[config.mk]
export PLATFORM = asap7
export DESIGN_NAME = mac_round_sat_fp
export DESIGN_NICKNAME = d
export VERILOG_FILES = /design/src/rtl/mac_pkg.sv /design/src/rtl/mac_adder_tree.sv /design/src/rtl/mac_round_sat_fp.sv
export SDC_FILE = /design/constraint.sdc
export NUM_CORES = 1
export LEC_CHECK = 0
export BUFFER_PORTS_ARGS = -buffer_cell BUFx2_ASAP7_75t_R
export CAP_MARGIN = 10
export CORE_MARGIN = 2.5
export CORE_UTILIZATION = 45
export CORNER = BC
export DETAILED_ROUTE_END_ITERATION = 6
export PLACE_DENSITY = 0.6
export SYNTH_ARGS = -nofsm -noshare
export SYNTH_HDL_FRONTEND = slang
export SYNTH_SLANG_ARGS = --single-unit
[constraint.sdc]
# times in ps, capacitances in fF
create_clock -name clk -period 470 [get_ports clk]
set_clock_uncertainty 20 [all_clocks]
set_input_delay 23.5 -clock clk [delete_from_list [all_inputs] [get_ports clk]]
set_output_delay 23.5 -clock clk [all_outputs]
set_load 0.5 [all_outputs]
[src/rtl/mac_pkg.sv]
// Shared width arithmetic and the final round/shift/saturate step for the MAC datapath.
package mac_pkg;

    localparam int MAX_ACC_BW = 64;

    // $clog2(1) is 0; a single-beat dot product needs no extra accumulator bits.
    function automatic int clog2_safe(input int n);
        return (n <= 1) ? 0 : $clog2(n);
    endfunction

    function automatic int prod_bw_f(input int bw_in, input int bw_w);
        return bw_in + bw_w;
    endfunction

    function automatic int acc_bw_f(input int bw_in, input int bw_w,
                                    input int log2_no_vecs, input int num_cyc);
        return prod_bw_f(bw_in, bw_w) + log2_no_vecs + clog2_safe(num_cyc) + 1;
    endfunction

    // Returns {ovf, value}; the caller keeps the low bw_out bits of value.
    function automatic logic [MAX_ACC_BW:0] round_shift_sat(
        input logic signed [MAX_ACC_BW-1:0] acc,
        input int                            shift,
        input logic                          round_en,
        input logic                          sat_en,
        input int                            bw_out
    );
        logic signed [MAX_ACC_BW:0] t;
        logic signed [MAX_ACC_BW:0] one;
        logic signed [MAX_ACC_BW:0] hi;
        logic signed [MAX_ACC_BW:0] lo;
        logic                       ovf;
        one = 1;
        t   = {acc[MAX_ACC_BW-1], acc};
        if (round_en && shift > 0) begin
            t = t + (one <<< (shift - 1));
        end
        t   = t >>> shift;
        hi  = (one <<< (bw_out - 1)) - one;
        lo  = -(one <<< (bw_out - 1));
        ovf = 1'b0;
        if (sat_en) begin
            if (t > hi) begin
                t   = hi;
                ovf = 1'b1;
            end else if (t < lo) begin
                t   = lo;
                ovf = 1'b1;
            end
        end
        return {ovf, t[MAX_ACC_BW-1:0]};
    endfunction

endpackage

[src/rtl/mac_adder_tree.sv]
// Pipelined binary adder tree, one register per level, with valid/first/last sideband.
module mac_adder_tree #(
    parameter int IN_BW  = 26,
    parameter int LOG2_N = 2
) (
    input  logic                           clk,
    input  logic                           rst,
    input  logic                           in_valid,
    input  logic                           in_first,
    input  logic                           in_last,
    input  logic [(1<<LOG2_N)*IN_BW-1:0]   data_in,
    output logic                           out_valid,
    output logic                           out_first,
    output logic                           out_last,
    output logic [IN_BW-1:0]               sum
);

    localparam int N = 1 << LOG2_N;

    // Level 0 is the unregistered input; each later level halves the node count.
    for (genvar gi = 0; gi <= LOG2_N; gi++) begin : g_lvl
        localparam int W = (N >> gi) * IN_BW;
        logic [W-1:0] lvl_sum;
        logic         lvl_valid;
        logic         lvl_first;
        logic         lvl_last;

        if (gi == 0) begin : g_in
            assign lvl_sum   = data_in;
            assign lvl_valid = in_valid;
            assign lvl_first = in_first;
            assign lvl_last  = in_last;
        end else begin : g_add
            logic [W-1:0] sum_next;
            for (genvar gj = 0; gj < (N >> gi); gj++) begin : g_node
                assign sum_next[gj*IN_BW +: IN_BW] =
                    g_lvl[gi-1].lvl_sum[(2*gj)*IN_BW +: IN_BW] +
                    g_lvl[gi-1].lvl_sum[(2*gj+1)*IN_BW +: IN_BW];
            end

            always_ff @(posedge clk) begin
                lvl_sum   <= sum_next;
                lvl_first <= g_lvl[gi-1].lvl_first;
                lvl_last  <= g_lvl[gi-1].lvl_last;
                if (rst) begin
                    lvl_valid <= 1'b0;
                end else begin
                    lvl_valid <= g_lvl[gi-1].lvl_valid;
                end
            end
        end
    end

    assign sum       = g_lvl[LOG2_N].lvl_sum;
    assign out_valid = g_lvl[LOG2_N].lvl_valid;
    assign out_first = g_lvl[LOG2_N].lvl_first;
    assign out_last  = g_lvl[LOG2_N].lvl_last;

endmodule

[src/rtl/mac_round_sat_fp.sv]
// Multi-lane multiply-accumulate: products -> adder tree -> packet accumulator -> round/shift/saturate.
module mac_round_sat_fp
    import mac_pkg::*;
#(
    parameter int LOG2_NO_VECS      = 2,
    parameter int BW_IN             = 16,
    parameter int BW_W              = 2,
    parameter int BW_OUT            = 16,
    parameter int NUM_CYC           = 32,
    parameter int R_SHIFT           = 0,
    parameter int ROUND_EN          = 1,
    parameter int SAT_EN            = 1,
    parameter int USE_UNSIGNED_DATA = 0
) (
    input  logic                                  clk,
    input  logic                                  rst,
    input  logic                                  in_valid,
    input  logic                                  in_first,
    input  logic                                  in_last,
    input  logic [(1<<LOG2_NO_VECS)*BW_IN-1:0]    data_in,
    input  logic [(1<<LOG2_NO_VECS)*BW_W-1:0]     w_vec,
    output logic                                  out_valid,
    output logic [BW_OUT-1:0]                     data_out,
    output logic                                  out_ovf
);

    localparam int NO_VECS = 1 << LOG2_NO_VECS;
    localparam int PROD_BW = prod_bw_f(BW_IN, BW_W);
    localparam int ACC_BW  = acc_bw_f(BW_IN, BW_W, LOG2_NO_VECS, NUM_CYC);
    localparam int CNT_BW  = $clog2(NUM_CYC + 2);
    localparam logic [CNT_BW-1:0] CNT_MAX   = CNT_BW'(NUM_CYC + 1);
    localparam logic [CNT_BW-1:0] CNT_LIMIT = CNT_BW'(NUM_CYC);

    logic [NO_VECS*ACC_BW-1:0] prod_next;
    logic [NO_VECS*ACC_BW-1:0] prod_reg;
    logic                      prod_valid_reg;
    logic                      prod_first_reg;
    logic                      prod_last_reg;

    for (genvar gi = 0; gi < NO_VECS; gi++) begin : g_lane
        logic signed [PROD_BW-1:0] d_s, w_s, p_s;
        logic        [PROD_BW-1:0] d_u, w_u, p_u;
        assign d_s = {{BW_W{data_in[gi*BW_IN+BW_IN-1]}}, data_in[gi*BW_IN +: BW_IN]};
        assign w_s = {{BW_IN{w_vec[gi*BW_W+BW_W-1]}}, w_vec[gi*BW_W +: BW_W]};
        assign d_u = {{BW_W{1'b0}}, data_in[gi*BW_IN +: BW_IN]};
        assign w_u = {{BW_IN{1'b0}}, w_vec[gi*BW_W +: BW_W]};
        assign p_s = d_s * w_s;
        assign p_u = d_u * w_u;
        assign prod_next[gi*ACC_BW +: ACC_BW] = (USE_UNSIGNED_DATA != 0)
            ? {{(ACC_BW-PROD_BW){1'b0}}, p_u}
            : {{(ACC_BW-PROD_BW){p_s[PROD_BW-1]}}, p_s};
    end

    always_ff @(posedge clk) begin
        prod_reg       <= prod_next;
        prod_first_reg <= in_first;
        prod_last_reg  <= in_last;
        if (rst) begin
            prod_valid_reg <= 1'b0;
        end else begin
            prod_valid_reg <= in_valid;
        end
    end

    logic              tree_valid;
    logic              tree_first;
    logic              tree_last;
    logic [ACC_BW-1:0] tree_sum;

    mac_adder_tree #(
        .IN_BW  (ACC_BW),
        .LOG2_N (LOG2_NO_VECS)
    ) u_tree (
        .clk       (clk),
        .rst       (rst),
        .in_valid  (prod_valid_reg),
        .in_first  (prod_first_reg),
        .in_last   (prod_last_reg),
        .data_in   (prod_reg),
        .out_valid (tree_valid),
        .out_first (tree_first),
        .out_last  (tree_last),
        .sum       (tree_sum)
    );

    logic [ACC_BW-1:0] acc_reg;
    logic [ACC_BW-1:0] acc_next;
    logic [CNT_BW-1:0] cnt_reg;
    logic [CNT_BW-1:0] cnt_next;
    logic              fin_valid_reg;

    // A first beat restarts both sum and count, silently dropping any open packet.
    assign acc_next = tree_first ? tree_sum : acc_reg + tree_sum;
    assign cnt_next = tree_first ? CNT_BW'(1)
                    : (cnt_reg == CNT_MAX) ? cnt_reg : cnt_reg + CNT_BW'(1);

    always_ff @(posedge clk) begin
        if (rst) begin
            acc_reg       <= '0;
            cnt_reg       <= '0;
            fin_valid_reg <= 1'b0;
        end else begin
            fin_valid_reg <= tree_valid & tree_last;
            if (tree_valid) begin
                acc_reg <= acc_next;
                cnt_reg <= cnt_next;
            end
        end
    end

    logic [MAX_ACC_BW:0] rss;
    logic                rss_unused;
    assign rss = round_shift_sat(MAX_ACC_BW'($signed(acc_reg)), R_SHIFT,
                                 ROUND_EN != 0, SAT_EN != 0, BW_OUT);
    assign rss_unused = ^rss[MAX_ACC_BW-1:BW_OUT];

    logic              out_valid_reg;
    logic [BW_OUT-1:0] data_out_reg;
    logic              out_ovf_reg;

    always_ff @(posedge clk) begin
        if (rst) begin
            out_valid_reg <= 1'b0;
            data_out_reg  <= '0;
            out_ovf_reg   <= 1'b0;
        end else begin
            out_valid_reg <= fin_valid_reg;
            if (fin_valid_reg) begin
                data_out_reg <= rss[BW_OUT-1:0];
                out_ovf_reg  <= rss[MAX_ACC_BW] | (cnt_reg > CNT_LIMIT);
            end
        end
    end

    assign out_valid = out_valid_reg;
    assign data_out  = data_out_reg;
    assign out_ovf   = out_ovf_reg;

endmodule
[asap7_excerpts/config.mk]
# From asap7/config.mk (excerpt)
# The design's config.mk overrides what is set with ?=.
export DONT_USE_CELLS          = *x1p*_ASAP7* *xp*_ASAP7*
export DONT_USE_CELLS          += SDF* ICG*
export PLACE_DENSITY ?= 0.60
export MIN_ROUTING_LAYER       ?= M2
export MIN_CLK_ROUTING_LAYER   ?= M4
export MAX_ROUTING_LAYER       ?= M7
[asap7_excerpts/tech.lef]
# From asap7/lef/asap7_tech_1x_201209.lef (excerpt)
LAYER M1
  TYPE ROUTING ;
  DIRECTION VERTICAL ;
  PITCH 0.036 ;
  WIDTH 0.018 ;
END M1
LAYER M2
  TYPE ROUTING ;
  DIRECTION HORIZONTAL ;
  WIDTH 0.018 ;
  PITCH 0.045 0.036 ;
END M2
LAYER M3
  TYPE ROUTING ;
  DIRECTION VERTICAL ;
  PITCH 0.036 ;
  WIDTH 0.018 ;
END M3
LAYER M4
  TYPE ROUTING ;
  DIRECTION HORIZONTAL ;
  PITCH 0.048 ;
  WIDTH 0.024 ;
END M4
LAYER M5
  TYPE ROUTING ;
  DIRECTION VERTICAL ;
  PITCH 0.048 ;
  WIDTH 0.024 ;
END M5
LAYER M6
  TYPE ROUTING ;
  DIRECTION HORIZONTAL ;
  PITCH 0.064 ;
  WIDTH 0.032 ;
END M6
LAYER M7
  TYPE ROUTING ;
  DIRECTION VERTICAL ;
  PITCH 0.064 ;
  WIDTH 0.032 ;
  TYPE ROUTING ;
  DIRECTION VERTICAL ;
END M7
# From asap7/lef/asap7sc7p5t_28_R_1x_220121a.lef (excerpt)
SITE asap7sc7p5t
  CLASS CORE ;
  SIZE 0.054 BY 0.270 ;
END asap7sc7p5t
[asap7_excerpts/setRC.tcl]
# From asap7/setRC.tcl (excerpt)
# kohm/um and fF/um, for estimates until the routed wires are extracted.
set_layer_rc -layer M2 -resistance 4.62311E-02 -capacitance 1.84542E-01
set_layer_rc -layer M3 -resistance 3.63251E-02 -capacitance 1.53955E-01
set_layer_rc -layer M4 -resistance 2.03083E-02 -capacitance 1.89434E-01
set_layer_rc -layer M5 -resistance 1.93005E-02 -capacitance 1.71593E-01
set_layer_rc -layer M6 -resistance 1.18619E-02 -capacitance 1.76146E-01
set_layer_rc -layer M7 -resistance 1.25311E-02 -capacitance 1.47030E-01
set_wire_rc -signal -resistance 3.23151E-02 -capacitance 1.73323E-01
set_wire_rc -clock -resistance 5.13971E-02 -capacitance 1.44549E-01
[asap7_excerpts/cells.lib]
/* Parts of the Liberty data used for synthesis and timing (excerpt, values as in the source). It
   holds, for a selection of cell families, the type with the most instances after synthesis of the
   first run. Some cells of the worst setup path after layout of the first run are included. Some of
   that path's arcs have their delay table, with only the index points near the path's slews and
   loads. Of an arc's conditions, only those that set its delay on the path are kept. The other
   tables are samples, cut to their first index points. Units and nominal conditions, the same in
   each file, are given once. Everything else is left out. */
/* asap7/lib/NLDM/asap7sc7p5t_AO_RVT_FF_nldm_211120.lib.gz */
library (asap7sc7p5t_AO_RVT_FF_nldm_211120) {
  delay_model : table_lookup;
  capacitive_load_unit (1,ff);
  leakage_power_unit : "1pW";
  time_unit : "1ps";
  voltage_unit : "1V";
  nom_temperature : 0;
  nom_voltage : 0.77;
  operating_conditions (PVT_0P77V_0C) {
    process : 1;
    temperature : 0;
    voltage : 0.77;
  }
  lu_table_template (delay_template_7x7_x1) {
    variable_1 : input_net_transition;
    variable_2 : total_output_net_capacitance;
  }
  power_lut_template (power_template_7x7_x1) {
    variable_1 : input_transition_time;
    variable_2 : total_output_net_capacitance;
  }
  cell (AO21x1_ASAP7_75t_R) {
    area : 0.08748;
    leakage_power () {
      value : 82.0151;
    }
    pin (Y) {
      direction : output;
      function : "(A1 * A2) + (B)";
      max_capacitance : 46.08;
      internal_power () {
        related_pin : "B";
        when : "(!A1 * !A2)";
        rise_power (power_template_7x7_x1) {
          index_1 ("5, 10, 20");
          index_2 ("0.72, 1.44, 2.88");
          values ( \
            "0.124563, 0.130423, 0.135505", \
            "0.118582, 0.123404, 0.128664", \
            "0.11508, 0.119451, 0.125006" \
          );
        }
      }
    }
    pin (A1) {
      direction : input;
      capacitance : 0.620008;
      rise_capacitance : 0.620008;
      fall_capacitance : 0.611597;
    }
    pin (A2) {
      direction : input;
      capacitance : 0.634173;
      rise_capacitance : 0.634173;
      fall_capacitance : 0.634001;
    }
    pin (B) {
      direction : input;
      capacitance : 0.634463;
      rise_capacitance : 0.626818;
      fall_capacitance : 0.634463;
    }
  }
  cell (AOI211x1_ASAP7_75t_R) {
    area : 0.17496;
    pin (Y) {
      direction : output;
      function : "(!A1 * !B * !C) + (!A2 * !B * !C)";
      max_capacitance : 46.08;
      timing () {
        related_pin : "A1";
        timing_sense : negative_unate;
        timing_type : combinational;
        cell_rise (delay_template_7x7_x1) {
          index_1 ("5, 10");
          index_2 ("2.88, 5.76");
          values ( \
            "17.8392, 28.7096", \
            "18.9114, 29.787" \
          );
        }
      }
    }
    pin (A1) {
      direction : input;
      capacitance : 0.91577;
      rise_capacitance : 0.9071;
      fall_capacitance : 0.91577;
    }
    pin (A2) {
      direction : input;
      capacitance : 0.997;
      rise_capacitance : 0.981187;
      fall_capacitance : 0.997;
    }
    pin (B) {
      direction : input;
      capacitance : 0.975073;
      rise_capacitance : 0.958762;
      fall_capacitance : 0.975073;
    }
    pin (C) {
      direction : input;
      capacitance : 1.05968;
      rise_capacitance : 1.05968;
      fall_capacitance : 1.05803;
    }
  }
}
/* asap7/lib/NLDM/asap7sc7p5t_INVBUF_RVT_FF_nldm_220122.lib.gz */
library (asap7sc7p5t_INVBUF_RVT_FF_nldm_211120) {
  lu_table_template (delay_template_7x7_x1) {
    variable_1 : input_net_transition;
    variable_2 : total_output_net_capacitance;
  }
  cell (BUFx2_ASAP7_75t_R) {
    area : 0.0729;
    pin (Y) {
      direction : output;
      function : "A";
      max_capacitance : 92.16;
      timing () {
        related_pin : "A";
        timing_sense : positive_unate;
        timing_type : combinational;
        cell_fall (delay_template_7x7_x1) {
          index_1 ("5, 10");
          index_2 ("1.44, 2.88");
          values ( \
            "13.3951, 15.6055", \
            "15.033, 17.2451" \
          );
        }
      }
    }
    pin (A) {
      direction : input;
      capacitance : 0.577042;
      rise_capacitance : 0.577042;
      fall_capacitance : 0.576706;
    }
  }
  cell (INVx1_ASAP7_75t_R) {
    area : 0.04374;
    leakage_power () {
      value : 32.6162;
    }
    pin (Y) {
      direction : output;
      function : "!A";
      max_capacitance : 46.08;
    }
    pin (A) {
      direction : input;
      capacitance : 0.683716;
      rise_capacitance : 0.683678;
      fall_capacitance : 0.683716;
    }
  }
}
/* asap7/lib/NLDM/asap7sc7p5t_OA_RVT_FF_nldm_211120.lib.gz */
library (asap7sc7p5t_OA_RVT_FF_nldm_211120) {
  lu_table_template (delay_template_7x7_x1) {
    variable_1 : input_net_transition;
    variable_2 : total_output_net_capacitance;
  }
  cell (OA211x2_ASAP7_75t_R) {
    area : 0.11664;
    pin (Y) {
      direction : output;
      function : "(A1 * B * C) + (A2 * B * C)";
      max_capacitance : 92.16;
      timing () {
        related_pin : "A1";
        timing_sense : positive_unate;
        timing_type : combinational;
        cell_fall (delay_template_7x7_x1) {
          index_1 ("40, 80, 160");
          index_2 ("1.44, 2.88, 5.76");
          values ( \
            "29.6306, 32.4652, 37.0322", \
            "35.9326, 38.8888, 43.6299", \
            "45.5305, 48.688, 53.6975" \
          );
        }
      }
    }
    pin (A1) {
      direction : input;
      capacitance : 0.541166;
      rise_capacitance : 0.536639;
      fall_capacitance : 0.541166;
    }
    pin (A2) {
      direction : input;
      capacitance : 0.570419;
      rise_capacitance : 0.570067;
      fall_capacitance : 0.570419;
    }
    pin (B) {
      direction : input;
      capacitance : 0.437017;
      rise_capacitance : 0.437017;
      fall_capacitance : 0.430291;
    }
    pin (C) {
      direction : input;
      capacitance : 0.447261;
      rise_capacitance : 0.447261;
      fall_capacitance : 0.439142;
    }
  }
}
/* asap7/lib/NLDM/asap7sc7p5t_SIMPLE_RVT_FF_nldm_211120.lib.gz */
library (asap7sc7p5t_SIMPLE_RVT_FF_nldm_250407) {
  lu_table_template (delay_template_7x7) {
    variable_1 : input_net_transition;
    variable_2 : total_output_net_capacitance;
  }
  cell (AND2x2_ASAP7_75t_R) {
    area : 0.08748;
    pin (Y) {
      direction : output;
      function : "(A * B)";
      max_capacitance : 92.16;
      timing () {
        related_pin : "A";
        timing_sense : positive_unate;
        timing_type : combinational;
        cell_fall (delay_template_7x7) {
          index_1 ("10, 20, 40");
          index_2 ("1.44, 2.88, 5.76");
          values ( \
            "16.4898, 18.7461, 22.5859", \
            "19.8157, 22.0731, 25.917", \
            "25.0816, 27.4386, 31.3662" \
          );
        }
      }
    }
    pin (A) {
      direction : input;
      capacitance : 0.565527;
      rise_capacitance : 0.565527;
      fall_capacitance : 0.554236;
    }
    pin (B) {
      direction : input;
      capacitance : 0.577011;
      rise_capacitance : 0.576139;
      fall_capacitance : 0.577011;
    }
  }
  cell (OR2x2_ASAP7_75t_R) {
    area : 0.08748;
    pin (Y) {
      direction : output;
      function : "(A) + (B)";
      max_capacitance : 92.16;
      timing () {
        related_pin : "B";
        timing_sense : positive_unate;
        timing_type : combinational;
        cell_fall (delay_template_7x7) {
          index_1 ("10, 20, 40");
          index_2 ("1.44, 2.88, 5.76");
          values ( \
            "17.7157, 20.1673, 24.2669", \
            "20.7449, 23.1828, 27.2918", \
            "25.3558, 27.8826, 32.067" \
          );
        }
      }
    }
    pin (A) {
      direction : input;
      capacitance : 0.574119;
      rise_capacitance : 0.561511;
      fall_capacitance : 0.574119;
    }
    pin (B) {
      direction : input;
      capacitance : 0.572042;
      rise_capacitance : 0.572042;
      fall_capacitance : 0.571471;
    }
  }
  cell (XNOR2x2_ASAP7_75t_R) {
    area : 0.16038;
    pin (Y) {
      direction : output;
      function : "(A * B) + (!A * !B)";
      max_capacitance : 92.16;
      timing () {
        related_pin : "B";
        timing_sense : negative_unate;
        timing_type : combinational;
        when : "!A";
        cell_fall (delay_template_7x7) {
          index_1 ("5, 10, 20");
          index_2 ("1.44, 2.88");
          values ( \
            "24.56, 27.1547", \
            "25.7601, 28.3497", \
            "27.6704, 30.2613" \
          );
        }
      }
    }
    pin (A) {
      direction : input;
      capacitance : 1.08224;
      rise_capacitance : 1.07583;
      fall_capacitance : 1.08224;
    }
    pin (B) {
      direction : input;
      capacitance : 1.01434;
      rise_capacitance : 1.01434;
      fall_capacitance : 0.918217;
    }
  }
}
/* asap7/lib/NLDM/asap7sc7p5t_SEQ_RVT_FF_nldm_220123.lib */
library (asap7sc7p5t_SEQ_RVT_FF_nldm_220123) {
  power_lut_template (passive_power_template_7x1) {
    variable_1 : input_transition_time;
  }
  cell (DFFHQNx1_ASAP7_75t_R) {
    area : 0.2916;
    leakage_power () {
      value : 150.698;
    }
    pin (QN) {
      direction : output;
      function : "IQN";
      max_capacitance : 46.08;
    }
    pin (CLK) {
      direction : input;
      capacitance : 0.52201;
      rise_capacitance : 0.517449;
      fall_capacitance : 0.52201;
      internal_power () {
        when : "(!D * !QN)";
        fall_power (passive_power_template_7x1) {
          index_1 ("5, 10");
          values ( \
            "0.729938, 0.724046" \
          );
        }
      }
    }
    pin (D) {
      direction : input;
      capacitance : 0.62135;
      rise_capacitance : 0.62135;
      fall_capacitance : 0.619256;
    }
    ff (IQN,IQNN) {
      clocked_on : "CLK";
      next_state : "!D";
    }
  }
}
======== Use of the excerpt's cells after synthesis of the first run ========
cells by type
  library cell      number  total area (µm²)
  AO21x1            200     17.496
  DFFHQNx1          196     57.154
  INVx1             187     8.179
  BUFx2             119     8.675
  AND2x2            104     9.098
  XNOR2x2           81      12.991
  OR2x2             55      4.811
  OA211x2           44      5.132
  AOI211x1          7       1.225
  other types (44)  1036    119.600
  all cells         2029    244.361

======== Cell delays on the worst setup path of the routed design of the first run ========
With extracted wires. A load is pins plus wire; the timer also models wire resistance, so a delay can differ from the table's value at that load.
launch
  kind .................................... input-to-reg
  arrival at the input port ............... 23.5 ps
arcs
  library cell  pins      edges         input wire delay (ps)  input transition (ps)  fanout  load capacitance (fF)  cell delay (ps)  output arrival (ps)
  BUFx2         A to Y    rise to rise  0.0                    0.2                    40      34.22                  50.4             74.0
  INVx1         A to Y    rise to fall  9.0                    117.1                  13      10.25                  55.0             138.0
  OA211x2       A1 to Y   fall to fall  2.5                    81.7                   1       0.76                   34.7             175.2
  OR2x2         B to Y    fall to fall  0.1                    11.2                   1       2.33                   19.5             194.8
  FAx1          B to CON  fall to rise  0.1                    10.4                   2       2.22                   24.4             219.3
  AO31x2        B to Y    rise to rise  0.2                    40.0                   1       1.34                   26.2             245.7
  AOI21x1       A1 to Y   rise to fall  0.1                    10.4                   2       1.69                   9.8              255.7
  AND2x2        A to Y    fall to fall  0.1                    12.7                   2       1.81                   17.9             273.7
  AOI211x1      A1 to Y   fall to rise  0.1                    8.3                    4       4.66                   25.0             298.8
  OA31x2        A2 to Y   rise to rise  0.6                    47.3                   1       1.12                   29.3             328.7
  XNOR2x2       B to Y    rise to fall  0.1                    9.0                    1       0.63                   24.1             352.8
  BUFx2         A to Y    fall to fall  0.0                    6.5                    1       0.70                   12.7             365.6
at the end point
  arrival ................................. 365.7 ps
  data required time ...................... 501.8 ps
  path slack .............................. 136.2 ps

==> run metrics, run 1 <==
nets@finish=2263; Unique masters post-synth=53; Syn-to-layout area delta=8.82%; busiest layer in global routing=M2; prevailing post-synth register cell=DFFHQNx1; GRT Total Usage=7.19%; dpl cells=2155; Die Span X=28.3 um; RSZ-0062 raised after global routing=no; Gate power share=45.7%; critical path class=in -> reg; total negative setup slack=0 ps; average cell area after synthesis=0.120 um2; share of cells above drive strength 1=41.3%; status=complete, no violations; H-tree depth=4; Synth Instances=2029; initial DRC count=518; Power Dens Cells=12800 nW/um2; Routed Antenna Nets=0; aggregate global routing overflow=0; TritonCTS clock tree=built; grt M4 use=1.72%; # clock sinks=196; Pre-antenna DRT Iters=4; first-pass GRT wire length=7.84 mm; Max Cap Viol=0; Max Slew Vio Count=0; min-delay src=data_in[32]; worst-path fanout max=40; latest clock arrival within the worst-skew pair=63 ps; clock slew at reported path FFs=13 ps; WL per Instance=2.06 um; worst setup margin=136 ps; Final Power=3400 uW; fin crit share=71.0%; Pint=2250 uW; Max stage delay cell, worst path=INVx1; sequential share of the synthesized area=23.4%; Ports=95; Clock Tree Buf Depth=2; worst path required time=502 ps; vias in the first global route=16400; Crit Reg-Reg Startpoint=acc_reg[0]$_SDFFE_PP0P_; pre-CTS setup slack=89.3 ps; post-CTS setup buffer count=0; Placer Congestion=0.559; highest clock rate=3000 MHz; Critical Path Source Type=primary input; Final Hold Vio Count=0; #FFs+latches synth=196; port bufs=94; worst hold margin=2.93 ps; final setup violating endpoints=0; Die Span Y=28.3 um; Largest stage delay, worst path=55 ps; Critical Path, Cell by Cell=BUFx2, INVx1, OA211x2, OR2x2, FAx1, AO31x2, AOI21x1, AND2x2, AOI211x1, OA31x2, XNOR2x2, BUFx2; dpl hpwl=3.73 mm; fin crit period=334 ps; most used cell, CP=BUFx2; sequential cell area=57.2 um2; global routing usage on M2=16.6%; Post-synth ARST share=0%; fillers=2826; Vias=17800; Min-Delay Path Class=in -> reg; Mapped Nets=2117; Sw Ratio=34.0%; die area=801 um2; M3 Usage GRT=15.0%; clk root buf=BUFx8; Post-CTS Hold Buffers=171; # resized after CTS=0; Ant. Diodes=0; Slew @ Worst Pin=184 ps; total CTS buffers=17; area of the multi-input gates=167 um2; relative slew slack=42.6%; mapped cell area=244 um2; DRC errors left=0; P_leak=0.180 uW; CP startpoint=w_vec[2]; max FFs per register=72; Max VDD drop=5.91 mV; core area=533 um2; clock network fraction of total power=21.6%; total net switching power=1160 uW; Critical Path Sink Type=register; WL final=4.86 mm; Finished Layout Cells=2357; WP data arrival=366 ps; register share of total power=32.7%; Initial Util=45.9%; post-DR vias/cell=7.57; num rows=85; largest net degree at the start of global routing=50; Syn. warnings=1
placed cells by master (no fill, tap or decap), drive strengths merged, types with 81 or more instances in the layout:
master / netlist / routed
BUF: 147 / 299
XOR2: 103 / 103
OA21: 87 / 87
AND2: 105 / 105
XNOR2: 86 / 86
INV: 191 / 197
AND3: 81 / 81
NAND2: 151 / 151
DFFHQN: 196 / 196
AO21: 203 / 203
final timing paths:
check / endpoint / cells after the start / slack, ps
min: prod_reg[52]$_DFF_P_ / 6 / 3
min reg2reg: u_tree.g_lvl[1].lvl_first$_DFF_P_ / 1 / 5
max reg2reg: acc_reg[12]$_SDFFE_PP0P_ / 10 / 150
max: prod_reg[40]$_DFF_P_ / 12 / 136
metrics by stage:
step                      cell area, um2  util [%]
after floorplan                      244         -
after global placement               245      46.0
after detailed placement             245      46.0
after CTS                            266      49.9
after global routing                 266      49.9
final                                266      49.9
logic make-up (layout without fill, tap and decap cells):
family | after synthesis | in the layout | share of synthesized area (%)
buf+inv | 338 | 496 | 8.19
xor+xnor | 189 | 189 | 12.5
fa+ha+maj | 82 | 82 | 4.73
simple gates | 633 | 633 | 23.7
flops | 196 | 196 | 23.4
compound gates | 591 | 591 | 27.6
per-layer routing:
metal	wire, um	vias to the layer above
M6	0	0
M7	0	-
M1	-	7306
M2	1980	9729
M4	309	87
M3	2470	718
M5	95	2
power groups by stage:
stage / Clock (uW) / Sequential, uW / Combinational (uW)
finish: 734 / 1110 / 1560
global placement: 0 / 1130 / 1510
global route: 761 / 1130 / 1620
floorplan: 0 / 1030 / 1530
CTS: 743 / 1120 / 1560
detailed placement: 0 / 1130 / 1520
synthesized netlist by cell type (25+ instances only):
cell | instances | share of area (%)
OA21x2 | 87 | 3.6
OA211x2 | 44 | 2.1
OR3x1 | 75 | 2.7
AO32x1 | 33 | 1.6
OAI21x1 | 51 | 2.4
OR4x1 | 25 | 1.0
XNOR2x2 | 81 | 5.3
AO21x1 | 200 | 7.2
AND4x1 | 52 | 2.2
NAND2x1 | 150 | 5.4
BUFx2 | 119 | 3.6
DFFHQNx1 | 196 | 23
NOR2x1 | 68 | 2.4
XOR2x2 | 99 | 6.5
INVx1 | 187 | 3.3
AOI21x1 | 53 | 2.5
AND3x1 | 80 | 2.9
MAJx2 | 71 | 3.8
OR2x2 | 55 | 2.0
AND2x2 | 104 | 3.7
critical path, delay by kind of cell:
family / cells / cell delay [ps]
xor+xnor: 1 / 24
fa+ha+maj: 1 / 24
simple gates: 2 / 37
buf+inv: 3 / 118
compound gates: 5 / 125
final cells by class:
cell class / instances / share of cell area, %
repair buffers: 274 / 7.56
clock buffers: 25 / 2.82
multi-input cells: 1495 / 62.9
clock inverters: 6 / 0.214
inverters: 191 / 3.16
well taps: 170 / 1.86
flip-flops and latches: 196 / 21.5
Note: power is estimated with default switching activity, not from simulation.
==> inputs of run 2 (changes only) <==
==> constraint.sdc (replaced) <==
# times in ps, capacitances in fF
create_clock -name clk -period 310 [get_ports clk]
set_clock_uncertainty 20 [all_clocks]
set_input_delay 15.5 -clock clk [delete_from_list [all_inputs] [get_ports clk]]
set_output_delay 15.5 -clock clk [all_outputs]
set_load 0.5 [all_outputs]
==> run 2 against run 1 <==
Sequential share of layout area shrank 0.95 points. Flip-flop and latch count is the same. Global-route usage grew 0.30 points. Cell area grew 4.6%. Sequential power grew 48%. Cell count grew 6.7%. Critical path type is now reg -> reg. Largest power group unchanged.
==> run metrics, run 2 (synthesized netlist as in run 1, its figures left out) <==
share of cells above drive strength 1=45.3%; P_leak=0.189 uW; latest clock arrival within the worst-skew pair=64 ps; GRT Total Usage=7.49%; Slew @ Worst Pin=99.4 ps; Max stage delay cell, worst path=DFFHQNx1; Largest stage delay, worst path=42 ps; most used cell, CP=MAJx2; M3 Usage GRT=15.7%; Placer Congestion=0.562; WP data arrival=332 ps; RSZ-0062 raised after global routing=no; Max Cap Viol=0; Min-Delay Path Class=in -> reg; global routing usage on M2=17.2%; Ports=95; fin crit period=302 ps; worst path required time=340 ps; pre-CTS setup slack=4.15 ps; Syn-to-layout area delta=13.8%; DRC errors left=0; die area=801 um2; busiest layer in global routing=M2; Max VDD drop=8.75 mV; Die Span X=28.3 um; initial DRC count=482; reg-to-reg slack, setup=8 ps; most frequent cells in the layout=BUFx2 (372), AO21x1 (200), DFFHQNx1 (196); Critical Path, Cell by Cell=INVx1, FAx1, MAJx2, MAJx2, OA211x2, AO221x1, OA21x2, MAJx2, MAJx2, XOR2x2; critical path class=reg -> reg; Routed Antenna Nets=0; Crit path max-delay family=adder cells; WL final=5.06 mm; port bufs=94; Final Hold Vio Count=0; Buffers & Inverters on Critical Path=1; Critical Path Sink Type=register; clock slew at reported path FFs=13 ps; # clock sinks=196; Initial Util=45.9%; Die Span Y=28.3 um; final setup violating endpoints=0; H-tree depth=4; Power Dens Cells=18600 nW/um2; clk root buf=BUFx8; nets@finish=2419; post-DR vias/cell=7.41; vias in the first global route=17300; Ant. Diodes=0; Cell Area, Placed=250 um2; largest net degree at the start of global routing=33; aggregate global routing overflow=0; grt M4 use=1.67%; TritonCTS clock tree=built; worst-path fanout max=4; worst setup margin=8.43 ps; highest clock rate=3320 MHz; Final Instance Area=278 um2; first-pass GRT wire length=8.18 mm; max FFs per register=72; total CTS buffers=17; commonest non-fill, non-tap cell in the layout=BUFx2; WL per Instance=2.01 um; Pre-antenna DRT Iters=4; relative slew slack=68.9%; core area=533 um2; Clock Tree Buf Depth=2; fin crit share=97.3%; Critical Path Source Type=register; dpl hpwl=3.86 mm; num rows=85; Vias=18600; status=complete, no violations; Max Slew Vio Count=0
[run 2: power by group]
group | total [uW] | leakage (uW) | internal, uW | switching, uW
clock network | 1020 | 0.00706 | 620 | 398
logic | 2510 | 0.151 | 1440 | 1070
registers | 1640 | 0.0307 | 1330 | 306
total | 5170 | 0.189 | 3390 | 1780
[run 2: worst register-to-register path, stage by stage, from the launching register on]
cell and delay (ps):
DFFHQNx1 42, INVx1 14, FAx1 19, MAJx2 25, MAJx2 23, OA211x2 23, AO221x1 28, OA21x2 22
MAJx2 21, MAJx2 25, XOR2x2 26
[run 2: cell type report]
cell class / instances / area, um2
fillers: 2803 / 255
multi-input cells: 1495 / 167
flip-flops and latches: 196 / 57.2
repair buffers: 430 / 32.3
inverters: 191 / 8.46
clock buffers: 25 / 6.62
well taps: 170 / 4.96
clock inverters: 7 / 1.28
[run 2: stage by stage]
step | utilization, % | power [uW] | setup TNS (ps) | std cells | hold slack [ps]
final | 52.2 | 5170 | 0 | 2514 | 2.77
after global routing | 52.2 | 5330 | 0 | 2514 | 2.30
after CTS | 52.2 | 5190 | 0 | 2512 | 0.162
after detailed placement | 46.9 | 4080 | 0 | 2204 | -2.48
after global placement | 46.9 | 4060 | 0 | 2204 | -2.51
after floorplan | - | 3890 | -6.31 | 2029 | -13.7
[run 2: final timing paths]
path,from,end,cells past startpoint
worst max register to register,u_tree.g_lvl[1].lvl_sum[1]$_DFF_P_,u_tree.sum[18]$_DFF_P_,10
worst min-delay path,in_first,prod_first_reg$_DFF_P_,7
worst max-delay path,u_tree.g_lvl[1].lvl_sum[1]$_DFF_P_,u_tree.sum[18]$_DFF_P_,10
worst min register to register,prod_last_reg$_DFF_P_,u_tree.g_lvl[1].lvl_last$_DFF_P_,1
[run 2: layer usage]
metal	up-vias	routed length, um
M7	-	0
M6	0	0
M5	0	108
M4	73	327
M3	766	2570
M2	10200	2050
M1	7617	-
[run 2: what timing repair did]
item                                   CTS  global route
setup endpoints to repair                0             2
hold buffers                           276             0
resized for setup                        0             0
setup buffers                            0             2
endpoints found under the hold margin   88             0
==> inputs of run 3 (changes only) <==
--- a/config.mk
+++ b/config.mk
@@ -7,7 +7,7 @@
 export LEC_CHECK = 0
 export BUFFER_PORTS_ARGS = -buffer_cell BUFx2_ASAP7_75t_R
 export CAP_MARGIN = 10
-export CORE_MARGIN = 2.5
+export CORE_MARGIN = 1.5
 export CORE_UTILIZATION = 45
 export CORNER = BC
 export DETAILED_ROUTE_END_ITERATION = 6
==> run 3 against run 2 <==
Power grew 1.6%. Largest power group unchanged. First-iteration DRC count shrank 7.9%. Fmax is essentially flat. Critical endpoint unchanged. Die area shrank 14%.
==> run metrics, run 3 (synthesized netlist as in run 1, its figures left out) <==
aggregate global routing overflow=0; WL final=4.89 mm; Critical Path Sink Type=register; num rows=85; fin crit period=302 ps; fillers=2804; Min-Delay Path Depth=6; core area=534 um2; Syn-to-layout area delta=14.0%; # resized after CTS=0; Post-CTS Hold Buffers=283; Final Instance Area=279 um2; P_leak=0.190 uW; min-delay src=data_in[12]; worst setup margin=8.34 ps; Ant. Diodes=0; Cell Area, Placed=250 um2; die area=692 um2; R2R Path End=u_tree.sum[18]$_DFF_P_; worst-path fanout max=4; largest net degree at the start of global routing=50; Power Dens Cells=18800 nW/um2; Min-Delay Path Class=in -> reg; CP startpoint=u_tree.g_lvl[1].lvl_sum[1]$_DFF_P_; initial DRC count=444; post-DR vias/cell=7.37; highest clock rate=3310 MHz; Clock Tree Buf Depth=2; pre-CTS setup slack=1.42 ps; Pre-antenna DRT Iters=4; most frequent cells in the layout=BUFx2 (377), AO21x1 (200), DFFHQNx1 (196); critical path class=reg -> reg; WP data arrival=332 ps; H-tree depth=4; Ports=95; commonest non-fill, non-tap cell in the layout=BUFx2; Final Power=5250 uW; latest clock arrival within the worst-skew pair=64 ps; status=complete, no violations; clk root buf=BUFx8; vias in the first global route=17100; GRT Total Usage=8.32%; WL per Instance=1.94 um; dpl cells=2202; fin crit share=97.3%; total CTS buffers=17; port bufs=94; Initial Util=45.7%; Slew @ Worst Pin=95.1 ps; Final Hold Vio Count=0; # clock sinks=196; sequential cell area=57.2 um2; DRC errors left=0; Worst Hold Path EP=prod_reg[15]$_DFF_P_; Critical Path Source Type=register; clock slew at reported path FFs=13 ps; R2R depth=10; Die Span Y=26.3 um; max FFs per register=72; final setup violating endpoints=0; reg-to-reg slack, setup=8 ps; Crit Reg-Reg Startpoint=u_tree.g_lvl[1].lvl_sum[1]$_DFF_P_; Placer Congestion=0.572; post-CTS setup buffer count=0; TritonCTS clock tree=built; Max VDD drop=8.27 mV; share of cells above drive strength 1=45.4%; first-pass GRT wire length=7.93 mm; nets@finish=2422; Max Slew Vio Count=0; Routed Antenna Nets=0; worst path required time=340 ps; dpl hpwl=3.75 mm; relative slew slack=70.3%; Finished Layout Cells=2517; Max Cap Viol=0; Vias=18600; area of the multi-input gates=167 um2; RSZ-0062 raised after global routing=no; Die Span X=26.3 um
-- run 3: cell count changes in the layout (fill, tap and decap cells not counted) --
cell          before  now
BUFx12             4    1
BUFx4f             2    3
INVx8              0    1
INVx6              0    4
BUFx24             0    3
BUFx2            372  377
CKINVDCx5p33       3    0
BUFx6f             2    3
BUFx3             58   53
INVx3              3    2
-- run 3: worst max-delay path by stage --
stage,to,cells after the start,slack (ps)
floorplan,prod_reg[68]$_DFF_P_,15,-3
global placement,prod_reg[68]$_DFF_P_,12,7
detailed placement,prod_reg[68]$_DFF_P_,12,1
CTS,u_tree.sum[18]$_DFF_P_,10,3
global route,acc_reg[12]$_SDFFE_PP0P_,10,2
finish,u_tree.sum[18]$_DFF_P_,10,8
-- run 3: worst max-delay path, stage by stage (launching register included) --
cell and delay, ps:
DFFHQNx1 42, INVx1 14, FAx1 19, MAJx2 25, MAJx2 22, OA211x2 23
AO221x1 28, OA21x2 21, MAJx2 20, MAJx2 25, XOR2x2 26
-- run 3: per-layer routing --
metal / vias up / global-route usage [%] / wire length (um)
M6: 0 / 0 / 0
M3: 734 / 17.6 / 2490
M1: 7627 / - / -
M5: 0 / 1.38 / 88
M4: 91 / 1.64 / 282
M7: - / 0 / 0
M2: 10100 / 19.4 / 2030
-- run 3: area by class of cell --
| type | count | share of cell area [%] |
|---|---|---|
| clock buffer | 24 | 2.59 |
| clock inverter | 8 | 0.309 |
| inverter | 191 | 3.04 |
| multi-input combinational | 1495 | 60.1 |
| sequential | 196 | 20.5 |
| tap | 170 | 1.78 |
| timing repair buffer | 433 | 11.7 |
-- run 3: report_power, final --
group,switching [uW],internal [uW]
logic,1070,1430
clock network,418,687
registers,303,1330
total,1790,3460
-- run 3: stage by stage --
stage	util, %	setup TNS, ps	hold WS [ps]
global route	52.2	0	1.89
detailed placement	46.8	0	-2.56
global placement	46.8	0	-2.56
CTS	52.2	0	0.158
finish	52.2	0	3.96
floorplan	-	-6.31	-13.7
